`config.mk`:
```
export PLATFORM = asap7
export DESIGN_NAME = set_scan_ctrl
export DESIGN_NICKNAME = d
export VERILOG_FILES = /design/src/rtl/set_scan_ctrl.sv
export SDC_FILE = /design/constraint.sdc
export NUM_CORES = 1
export LEC_CHECK = 0
export BUFFER_PORTS_ARGS = -buffer_cell BUFx2_ASAP7_75t_R
export CORE_MARGIN = 0.5
export CORE_UTILIZATION = 25
export CORNER = BC
export DETAILED_ROUTE_END_ITERATION = 10
export PLACE_DENSITY = 0.45
export SYNTH_ARGS = -nofsm -noshare
export SYNTH_HDL_FRONTEND = slang
export SYNTH_SLANG_ARGS = --single-unit
```
`constraint.sdc`:
```
# times in ps, capacitances in fF
create_clock -name clk -period 240 [get_ports clk]
set_input_delay 24 -clock clk [delete_from_list [all_inputs] [get_ports clk]]
set_output_delay 24 -clock clk [all_outputs]
set_load 0.5 [all_outputs]
```
`src/rtl/set_scan_ctrl.sv`:
```
// Scan controller for the circle-coverage engine: latches three circles and a set mode,
// sweeps the 8x8 grid through one combinational PE and counts points that satisfy the mode.
module set_scan_ctrl #(
  parameter int GRID_MAX = 8,
  parameter int COORD_W  = 4,
  parameter int CNT_W    = 8
) (
  input  logic                 clk,
  input  logic                 rst_n,
  input  logic                 en_i,
  input  logic [6*COORD_W-1:0] central_i,
  input  logic [3*COORD_W-1:0] radius_i,
  input  logic [1:0]           mode_i,
  output logic                 busy_o,
  output logic                 valid_o,
  output logic [CNT_W-1:0]     candidate_o,
  output logic [2*COORD_W-1:0] coord_o,
  output logic [6*COORD_W-1:0] cent_buf_o,
  output logic [3*COORD_W-1:0] r_buf_o,
  input  logic [2:0]           covered_i,
  output logic [1:0]           dbg_state_o
);

  localparam logic [1:0] ST_IDLE = 2'd0;
  localparam logic [1:0] ST_SCAN = 2'd1;
  localparam logic [1:0] ST_DONE = 2'd2;

  localparam logic [COORD_W-1:0] G_MAX = COORD_W'(GRID_MAX);
  localparam logic [COORD_W-1:0] G_ONE = COORD_W'(1);

  logic [1:0]           state_q, state_d;
  logic [6*COORD_W-1:0] cent_q, cent_d;
  logic [3*COORD_W-1:0] rad_q, rad_d;
  logic [1:0]           mode_q, mode_d;
  logic [COORD_W-1:0]   x_q, x_d, y_q, y_d;
  logic [CNT_W-1:0]     count_q, count_d;
  logic [CNT_W-1:0]     cand_q, cand_d;
  logic                 busy_q, busy_d;
  logic                 valid_q, valid_d;

  logic                 a, b, c, pred, last_pt;
  logic [CNT_W-1:0]     count_inc;

  assign a = covered_i[2];
  assign b = covered_i[1];
  assign c = covered_i[0];

  always_comb begin
    pred = 1'b0;
    case (mode_q)
      2'd0:    pred = a;
      2'd1:    pred = a & b;
      2'd2:    pred = a ^ b;
      default: pred = (a & b & ~c) | (a & ~b & c) | (~a & b & c);
    endcase
  end

  assign last_pt   = (x_q == G_MAX) && (y_q == G_MAX);
  assign count_inc = count_q + CNT_W'(pred);

  // Handshake: busy_o is high from the first SCAN cycle through the DONE cycle; valid_o
  // pulses for the single DONE cycle, when candidate_o first shows the new count.
  always_comb begin
    state_d = state_q;
    cent_d  = cent_q;
    rad_d   = rad_q;
    mode_d  = mode_q;
    x_d     = x_q;
    y_d     = y_q;
    count_d = count_q;
    cand_d  = cand_q;
    busy_d  = busy_q;
    valid_d = 1'b0;
    case (state_q)
      ST_IDLE: begin
        busy_d = 1'b0;
        if (en_i) begin
          cent_d  = central_i;
          rad_d   = radius_i;
          mode_d  = mode_i;
          x_d     = G_ONE;
          y_d     = G_ONE;
          count_d = '0;
          busy_d  = 1'b1;
          state_d = ST_SCAN;
        end
      end
      ST_SCAN: begin
        count_d = count_inc;
        if (last_pt) begin
          // Coordinate parks at the last point so the PE never sees an off-grid value.
          cand_d  = count_inc;
          valid_d = 1'b1;
          state_d = ST_DONE;
        end else if (x_q < G_MAX) begin
          x_d = x_q + G_ONE;
        end else begin
          x_d = G_ONE;
          y_d = y_q + G_ONE;
        end
      end
      ST_DONE: begin
        busy_d  = 1'b0;
        state_d = ST_IDLE;
      end
      default: begin
        busy_d  = 1'b0;
        state_d = ST_IDLE;
      end
    endcase
  end

  always_ff @(posedge clk) begin
    if (!rst_n) begin
      state_q <= ST_IDLE;
      cent_q  <= '0;
      rad_q   <= '0;
      mode_q  <= '0;
      x_q     <= G_ONE;
      y_q     <= G_ONE;
      count_q <= '0;
      cand_q  <= '0;
      busy_q  <= 1'b0;
      valid_q <= 1'b0;
    end else begin
      state_q <= state_d;
      cent_q  <= cent_d;
      rad_q   <= rad_d;
      mode_q  <= mode_d;
      x_q     <= x_d;
      y_q     <= y_d;
      count_q <= count_d;
      cand_q  <= cand_d;
      busy_q  <= busy_d;
      valid_q <= valid_d;
    end
  end

  assign busy_o      = busy_q;
  assign valid_o     = valid_q;
  assign candidate_o = cand_q;
  assign coord_o     = {x_q, y_q};
  assign cent_buf_o  = cent_q;
  assign r_buf_o     = rad_q;
  assign dbg_state_o = state_q;

endmodule

```
==> flow_metrics.py, run 1 <==
metrics = {
    "floorplanning": {
        "fp.dieArea_sq_um": 211,
        "die_outline_width_microns": 14.5,
        "floorplan.die.height_microns": 14.5,
        "initial_standard_cell_utilization_of_the_core_pct": 25.7,
        "rows": 49,
        "i_o_pin_cnt": 100,
        "core-area_sq_um": 178,
    },
    "power": {
        "pwr-share-clk_pct": 34.1,
        "sequential_fraction_of_design_power_pct": 49.5,
        "p_sw_mw": 0.234,
        "power.density_cell_area_mw_per_mm2": 15700,
        "vdd_drop_max_uv": 3300,
        "power.switching_fraction_pct": 25.2,
        "combPwrFrac_pct": 16.4,
        "p_int_mw": 0.693,
        "leakagePower_nw": 35.9,
    },
    "cts": {
        "clock_path_buffers": 2,
        "clkSinkCount": 66,
        "cts_made_buffers": 9,
        "worst_skew_pair.late_latency_ps": 46,
        "htree_num_levels": 3,
        "root_buffer": "BUFx4_ASAP7_75t_R",
        "cts.repair_timing.setup_buffer_count": 0,
        "clk_pin_slew_ps": 16,
        "tritoncts": "built",
    },
    "worst_setup_path": {
        "cp-end-kind": "register",
        "critPathMaxStageDelay_ps": 50,
        "required_ps": 278,
        "worstSetupPathType": "register to register",
        "highest_fanout_seen_on_the_critical_path": 15,
        "critical_path.cell_chain": "NOR2x1 -> OA211x2 -> AO32x2 -> NAND2x1 -> AO221x1",
        "cp_slowest_cell": "DFFHQNx1_ASAP7_75t_R",
        "worstPathArrival_ps": 234,
        "r2r_slack_ps": 44,
        "r2r-start": "mode_q[1]",
        "timing.reg2reg.worst_path_depth": 5,
        "crit-reg2reg-capture": "candidate_o[6]",
        "worst_setup_path_start_kind": "register",
    },
    "finish": {
        "layout.cell_area.non_filler_sq_um": 59.1,
        "final_nets": 540,
        "share_of_layout_cells_above_drive_strength_1_pct": 48.9,
        "layout_common_cells": "137 x BUFx2_ASAP7_75t_R, 66 x DFFHQNx1_ASAP7_75t_R, 63 x INVx1_ASAP7_75t_R",
        "final_common_cell": "BUFx2_ASAP7_75t_R",
        "num_antenna_cells": 0,
        "final.fill_count": 849,
        "syn_to_final_growth_pct": 29.3,
    },
    "hold_path": {
        "holdPathStages": 3,
        "worstHoldStart": "central_i[9]",
        "class_of_the_worst_hold_path": "input pin to register",
        "hold_path_end": "cent_buf_o[9]",
    },
    "detailed_routing": {
        "post_drt_via_cell_ratio": 6.15,
        "postRouteAntennaNets": 0,
        "drt_drc_violations_left": 0,
        "total_routed_wirelength_microns": 1010,
        "drt_pass1_iterations": 2,
        "initialDrtViolationCount": 113,
        "drt-wirelength-per-cell_microns": 1.69,
        "total_vias_in_the_final_route": 3672,
    },
    "timing": {
        "worst_pin_slew_ps": 84.4,
        "max_slew_violation_count": 0,
        "rsz_0062_raised_after_global_routing": "no",
        "report.final.setup_viol": 0,
        "max_clock_freq_mhz": 5100,
        "setup_tns_ps": 0,
        "finalClockSkew_ps": 2.74,
        "timing.final.crit_period_ps": 196,
        "timing.max_slew.rel_slack_pct": 73.6,
        "hold_viol_final": 0,
        "timing.final.crit_share_pct": 81.7,
    },
    "synthesis": {
        "synth_area_leaders": "DFFHQNx1_ASAP7_75t_R 42%, OA211x2_ASAP7_75t_R 12%, NAND2x1_ASAP7_75t_R 8.4%",
        "synth_cell_types": 31,
        "synthCells": 365,
        "post_synth.cell_area_avg_sq_um": 0.125,
        "yosysTopAreaCellShare_pct": 42.1,
        "yosys_register_bits": 66,
        "syn_area_sq_um": 45.7,
        "yosysWarningCount": 1,
        "synth.yosys.seq_area_share_pct": 42.1,
        "synthDominantAreaCellType": "DFFHQNx1_ASAP7_75t_R",
        "synth_fp_nets": 409,
    },
    "place": {
        "post_dp_cell_area_sq_um": 54.6,
        "place.gp.congestion": 0.545,
        "port_buffers": 99,
        "hpwlAfterDp_microns": 691,
    },
    "global_route": {
        "grt_first_pass_wirelength_microns": 1610,
        "grt_pass1_vias": 3536,
        "pin_count_of_the_biggest_net_entering_global_routing": 55,
        "overflow": 0,
        "grt.total_usage_pct": 5.99,
    },
    "outcome": {
        "run_status": "finished clean",
    },
    "flow_run": {
        "total_of_max_cap_violations": 0,
    },
}
[state kept, by name (all words and copies together) (netlist names)]
| name | count |
|---|---|
| cent_buf_o | 24 |
| r_buf_o | 12 |
| candidate_o | 8 |
| count_q | 8 |
| x_q | 4 |
| y_q | 4 |
| dbg_state_o | 2 |
| mode_q | 2 |
| busy_o | 1 |
| valid_o | 1 |
[logic make-up (layout without fill, tap and decap cells)]
logic type	after synthesis	in the layout	share of synthesized area [%]
AOI/OAI and AO/OA	77	77	20.3
xor gates and xnor gates	3	3	1.05
buffers and inverters	90	224	10.5
DFF	66	66	42.1
and+or+nand+nor	129	129	26.1
[critical path, delay by kind of cell, from the launching register on]
kind | cells | cell delay (ps)
AOI/OAI and AO/OA | 3 | 101
and+or+nand+nor | 2 | 34
DFF | 1 | 50
[power by group through the flow]
stage               Clock [mW]  Sequential, mW  Combinational (mW)
global route             0.341           0.460               0.161
finish                   0.317           0.459               0.152
detailed placement           0           0.473               0.139
CTS                      0.327           0.459               0.153
global placement             0           0.473               0.139
floorplan                    0           0.471              0.0949
[stage by stage]
stage               worst slack, ps  util, %  hold slack [ps]  std cells  power (mW)
floorplan                      50.1        -             26.4        365       0.566
global placement               41.1     30.7             44.7        545       0.612
detailed placement             41.4     30.7             44.5        545       0.612
CTS                            45.7     33.2             5.59        597       0.939
global route                   38.8     33.2             3.52        597       0.961
finish                         44.0     33.2             8.28        597       0.928
[how the worst max path moves through the flow]
| stage | start | endpoint | cells after the start |
|---|---|---|---|
| CTS | mode_q[1] | candidate_o[6] | 5 |
| global route | mode_q[1] | candidate_o[6] | 5 |
| finish | mode_q[1] | candidate_o[6] | 5 |
| floorplan | x_q[0] | candidate_o[7] | 6 |
| global placement | x_q[0] | x_q[0] | 5 |
| detailed placement | x_q[0] | x_q[0] | 5 |
[what timing repair did]
item / in CTS / in global routing
hold buffers: 38 / 0
hold endpoints to repair: 38 / 0
gates resized for setup: 0 / 0
[area by class of cell]
type                            count  area, sq um  share of cell area (%)
Clock inverter                      1       0.0729                   0.123
Tap cell                           98         2.86                    4.84
Multi-Input combinational cell    209         21.7                    36.7
Clock buffer                       13         1.62                    2.74
Sequential cell                    66         19.2                    32.6
Inverter                           66         2.95                    4.98
Timing Repair Buffer              144         10.7                    18.0
[metal layers]
layer  up-vias  wire (microns)  track usage (%)
M5           0              40             2.80
M3         198             423             10.1
M2        1904             462             14.6
M4          62              78             2.20
M6           0               0                0
M7           -               0                0
M1        1508               -                -
[cell usage after synthesis (all sizes together)]
master / number
XNOR2: 3
NOR3: 1
OR3: 8
AO21: 5
AND3: 20
OR4: 4
OR2: 2
AND2: 18
AOI21: 1
AND4: 11
OA31: 3
OR5: 3
AO221: 6
AND5: 8
AO22: 1
INV: 66
OA211: 46
NOR2: 10
OAI21: 2
DFFHQN: 66
BUF: 24
AO32: 4
OA21: 8
AOI211: 1
NAND2: 44
No activity file was read; power rests on OpenSTA's default activity.
==> inputs of run 2 (changes only) <==
--- a/config.mk
+++ b/config.mk
@@ -10,7 +10,7 @@
 export CORE_UTILIZATION = 25
 export CORNER = BC
 export DETAILED_ROUTE_END_ITERATION = 10
-export PLACE_DENSITY = 0.45
+export PLACE_DENSITY = 0.46
 export SYNTH_ARGS = -nofsm -noshare
 export SYNTH_HDL_FRONTEND = slang
 export SYNTH_SLANG_ARGS = --single-unit
==> constraint.sdc (replaced) <==
# times in ps, capacitances in fF
create_clock -name clk -period 170 [get_ports clk]
set_input_delay 17 -clock clk [delete_from_list [all_inputs] [get_ports clk]]
set_output_delay 17 -clock clk [all_outputs]
set_load 0.5 [all_outputs]
==> flow_metrics.py, run 2 (same netlist as run 1, synthesis figures left out) <==
metrics = {
    "worst_setup_path": {
        "worst_setup_path_start_kind": "register",
        "r2r_slack_ps": -11,
        "worstSetupPathType": "register to register",
        "worstPathArrival_ps": 225,
        "cp-end-kind": "register",
        "highest_fanout_seen_on_the_critical_path": 8,
        "required_ps": 214,
    },
    "cts": {
        "root_buffer": "BUFx4_ASAP7_75t_R",
        "clock_path_buffers": 2,
        "worst_skew_pair.late_latency_ps": 47,
        "cts_made_buffers": 9,
        "clk_pin_slew_ps": 16,
        "tritoncts": "built",
        "clkSinkCount": 66,
        "htree_num_levels": 3,
    },
    "timing": {
        "timing.final.crit_share_pct": 107,
        "finalClockSkew_ps": 2.76,
        "max_clock_freq_mhz": 5510,
        "timing.max_slew.rel_slack_pct": 85.3,
        "hold_viol_final": 0,
        "timing.final.crit_period_ps": 181,
        "rsz_0062_raised_after_global_routing": "yes",
        "report.final.setup_viol": 14,
        "worst_pin_slew_ps": 46.9,
        "max_slew_violation_count": 0,
        "layout_setup_ws_ps": -11.5,
        "setup_tns_ps": -75.8,
    },
    "global_route": {
        "overflow": 0,
        "grt_first_pass_wirelength_microns": 1790,
        "grt.total_usage_pct": 6.61,
        "pin_count_of_the_biggest_net_entering_global_routing": 40,
        "grt_pass1_vias": 3960,
    },
    "finish": {
        "flip_flop_count_of_the_largest_register_all_copies_and_words_added": 24,
        "final.fill_count": 927,
        "multi_input_comb_area_sq_um": 22.8,
        "final_common_cell": "BUFx2_ASAP7_75t_R",
        "layout_common_cells": "175 x BUFx2_ASAP7_75t_R, 66 x DFFHQNx1_ASAP7_75t_R, 63 x INVx1_ASAP7_75t_R",
        "share_of_layout_cells_above_drive_strength_1_pct": 57.3,
        "ff_latch_area_sq_um": 19.2,
        "num_antenna_cells": 0,
        "syn_to_final_growth_pct": 46.7,
        "final_nets": 621,
    },
    "floorplanning": {
        "initial_standard_cell_utilization_of_the_core_pct": 25.7,
        "fp.dieArea_sq_um": 211,
        "core-area_sq_um": 178,
        "i_o_pin_cnt": 100,
        "rows": 49,
        "floorplan.die.height_microns": 14.5,
        "die_outline_width_microns": 14.5,
    },
    "power": {
        "power.density_cell_area_mw_per_mm2": 20300,
        "leakagePower_nw": 43.3,
        "p_int_mw": 1.02,
        "p_sw_mw": 0.344,
        "vdd_drop_max_uv": 4050,
        "pwr-share-clk_pct": 32.9,
        "combPwrFrac_pct": 19.7,
        "power.switching_fraction_pct": 25.3,
        "sequential_fraction_of_design_power_pct": 47.5,
    },
    "outcome": {
        "failed_checks": "negative setup slack",
        "run_status": "finished, violations left",
    },
    "detailed_routing": {
        "total_routed_wirelength_microns": 1120,
        "top_layer_used": "M5",
        "drt-wirelength-per-cell_microns": 1.66,
        "postRouteAntennaNets": 0,
        "total_vias_in_the_final_route": 4083,
        "drt_pass1_iterations": 4,
        "wl_m4_microns": 80,
        "drt_drc_violations_left": 0,
        "routed-wl-m3_microns": 531,
        "drt-m2-wl_microns": 465,
        "post_drt_via_cell_ratio": 6.01,
        "initialDrtViolationCount": 104,
    },
    "place": {
        "port_buffers": 99,
        "place.gp.congestion": 0.536,
        "detailedPlace.worstSlack_ps": -18.6,
        "hpwlAfterDp_microns": 771,
    },
    "hold_path": {
        "class_of_the_worst_hold_path": "input pin to register",
    },
    "flow_run": {
        "total_of_max_cap_violations": 0,
    },
}
run 2: layout make-up:
type                       instances  share of cell area [%]
inverter                          66                    4.39
multi-input combinational        211                    34.0
tap                               98                    4.26
clock inverter                     1                   0.109
timing repair buffer             223                    26.1
clock buffer                      14                    2.46
sequential                        66                    28.7
run 2: worst max-delay path, stage by stage (launching register included):
cell and delay, ps:
DFFHQNx1_ASAP7_75t_R 48, OR2x2_ASAP7_75t_R 24, AO21x2_ASAP7_75t_R 21, AO32x2_ASAP7_75t_R 37
AND5x1_ASAP7_75t_R 26, AO221x1_ASAP7_75t_R 21
run 2: path summary, 6_finish.rpt:
path                    end      start  depth (start not counted)
min reg2reg          busy_o     busy_o                          1
max reg2reg  candidate_o[6]  mode_q[0]                          5
max          candidate_o[6]  mode_q[0]                          5
min               mode_q[0]  mode_i[0]                          3
run 2: per-stage QoR:
stage	cells	power [mW]	util [%]	hold slack (ps)	instance area [sq um]
floorplan	365	0.802	-	19.4	46.5
global placement	586	0.890	33.2	39.5	59.1
detailed placement	586	0.890	33.2	39.6	59.1
CTS	669	1.37	37.1	0.0666	66.0
global route	679	1.41	37.7	0.0195	67.1
finish	679	1.36	37.7	2.83	67.1
run 2: what timing repair did:
item                                    in CTS  in global routing
hold buffers                                66                  7
hold endpoints to repair                    38                  7
setup buffers                                0                  2
cloned                                       2                  1
endpoints found under the setup margin      15                 20
pin swaps                                   12                 17
gates resized for setup                      1                  9
run 2: metal layers:
metal,track usage (%),vias up
M7,0,-
M6,0,0
M5,3.03,0
M4,2.12,70
M3,12.7,184
M2,14.5,2151
M1,-,1678
run 2: power by group through the flow:
stage / clock network [mW] / registers (mW) / logic, mW
floorplan: 0 / 0.665 / 0.137
finish: 0.447 / 0.646 / 0.267
CTS: 0.459 / 0.646 / 0.261
detailed placement: 0 / 0.665 / 0.224
global placement: 0 / 0.665 / 0.225
global route: 0.478 / 0.647 / 0.282
==> inputs of run 3 (changes only) <==
--- a/config.mk
+++ b/config.mk
@@ -11,6 +11,7 @@
 export CORNER = BC
 export DETAILED_ROUTE_END_ITERATION = 10
 export PLACE_DENSITY = 0.46
+export SETUP_SLACK_MARGIN = 2.0
 export SYNTH_ARGS = -nofsm -noshare
 export SYNTH_HDL_FRONTEND = slang
 export SYNTH_SLANG_ARGS = --single-unit
==> flow_metrics.py, run 3 (same netlist as run 1, synthesis figures left out) <==
metrics = {
    "cts": {
        "tritoncts": "built",
        "clk_pin_slew_ps": 17,
        "worst_skew_pair.late_latency_ps": 47,
        "root_buffer": "BUFx4_ASAP7_75t_R",
        "clock_path_buffers": 2,
        "htree_num_levels": 3,
        "clkSinkCount": 66,
        "cts_made_buffers": 9,
    },
    "global_route": {
        "grt.total_usage_pct": 6.79,
        "grt_pass1_vias": 3971,
        "grt_first_pass_wirelength_microns": 1820,
        "overflow": 0,
        "pin_count_of_the_biggest_net_entering_global_routing": 45,
    },
    "finish": {
        "layout.core_utilization_pct": 38.1,
        "share_of_layout_cells_above_drive_strength_1_pct": 58.0,
        "num_antenna_cells": 0,
        "flip_flop_count_of_the_largest_register_all_copies_and_words_added": 24,
        "syn_to_final_growth_pct": 48.2,
        "final_common_cell": "BUFx2_ASAP7_75t_R",
        "final_nets": 630,
        "layout_common_cells": "176 x BUFx2_ASAP7_75t_R, 66 x DFFHQNx1_ASAP7_75t_R, 63 x INVx1_ASAP7_75t_R",
    },
    "floorplanning": {
        "fp.dieArea_sq_um": 211,
        "rows": 49,
        "core-area_sq_um": 178,
        "die_outline_width_microns": 14.5,
        "floorplan.die.height_microns": 14.5,
        "i_o_pin_cnt": 100,
        "initial_standard_cell_utilization_of_the_core_pct": 25.7,
    },
    "timing": {
        "max_slew_violation_count": 0,
        "timing.max_slew.rel_slack_pct": 80.6,
        "report.final.setup_viol": 15,
        "max_clock_freq_mhz": 5500,
        "worst_pin_slew_ps": 62.0,
        "timing.final.crit_share_pct": 107,
        "hold_viol_final": 0,
        "finalClockSkew_ps": 2.93,
        "holdWs_ps": 3.42,
        "layout_setup_ws_ps": -11.8,
        "timing.final.crit_period_ps": 182,
        "rsz_0062_raised_after_global_routing": "yes",
    },
    "detailed_routing": {
        "drt_drc_violations_left": 0,
        "drt-wirelength-per-cell_microns": 1.64,
        "initialDrtViolationCount": 102,
        "post_drt_via_cell_ratio": 5.92,
        "drt_pass1_iterations": 4,
        "total_vias_in_the_final_route": 4072,
        "postRouteAntennaNets": 0,
        "total_routed_wirelength_microns": 1130,
    },
    "worst_setup_path": {
        "r2r_slack_ps": -12,
        "worstPathArrival_ps": 227,
        "worstSetupPathType": "register to register",
        "critPathMaxStageDelay_ps": 48,
        "highest_fanout_seen_on_the_critical_path": 8,
        "timing.critical_path.buf_inv": 0,
        "cp-end-kind": "register",
        "required_ps": 215,
        "critical_path.cell_chain": "NOR2x1 -> OR3x1 -> AO32x2 -> AND5x1 -> AO221x1",
        "worstSetupStartpoint": "mode_q[0]",
        "worst_setup_path_start_kind": "register",
        "timing.critical_path.max_delay_family": "simple AND/OR/NAND/NOR gates",
        "cp_slowest_cell": "DFFHQNx1_ASAP7_75t_R",
        "r2r-start": "mode_q[0]",
    },
    "power": {
        "leakagePower_nw": 44.0,
        "vdd_drop_max_uv": 4290,
        "p_total_mw": 1.35,
        "power.density_cell_area_mw_per_mm2": 19900,
    },
    "flow_run": {
        "total_of_max_cap_violations": 0,
    },
    "hold_path": {
        "class_of_the_worst_hold_path": "input pin to register",
        "worstHoldStart": "rst_n",
    },
    "place": {
        "place.gp.congestion": 0.531,
        "port_buffers": 99,
        "detailedPlace.worstSlack_ps": -17.6,
        "hpwlAfterDp_microns": 767,
    },
    "outcome": {
        "failed_checks": "negative setup slack",
        "run_status": "finished, violations left",
    },
}
==> run 3: cell count changes in the layout (fill, tap and decap cells not counted), sizes merged <==
cell / before / now
BUF: 237 / 246
==> run 3: repair_timing <==
action                                  CTS  global route
endpoints found under the setup margin   17            20
hold buffers                             65            11
endpoints found under the hold margin    38            11
gates cloned                              2             0
setup buffers                             3             2
pin swaps                                19            17
gates resized for setup                   1             7
==> run 3: layout make-up <==
cell class / instances / area [sq um]
sequential: 66 / 19.2
multi-input combinational: 211 / 22.8
timing repair buffer: 232 / 18.2
clock inverter: 1 / 0.0729
fill: 913 / 110
tap: 98 / 2.86
inverter: 66 / 2.95
clock buffer: 14 / 1.57
==> run 3: per-stage QoR <==
step	std cells	cell area, sq um	TNS [ps]
floorplan	365	46.6	-139
CTS	675	66.5	-88.4
global placement	590	59.5	-182
global route	688	67.7	-144
finish	688	67.7	-75.7
detailed placement	590	59.5	-213
==> run 3: metal layers <==
layer	track usage, %	wire (microns)
M3	13.1	545
M6	0	0
M5	2.78	42
M2	14.9	459
M4	2.46	82
M7	0	0
==> run 3: path summary, 6_finish.rpt <==
check	to	cells after the start
max reg2reg	count_q[6]	5
min reg2reg	busy_o	1
max	count_q[6]	5
min	busy_o	3
==> run 3: report_power, final <==
part	leakage (nW)	switching [mW]	internal, mW
registers	10.6	0.0224	0.622
logic	32.1	0.111	0.159
clock network	1.27	0.214	0.218
total	44.0	0.347	1.00
==> run 3: tightest hold or removal path: cells and delay by family <==
| family | cells | cell delay, ps |
|---|---|---|
| AO/OA/AOI/OAI | 1 | 12 |
| buffers and inverters | 2 | 33 |
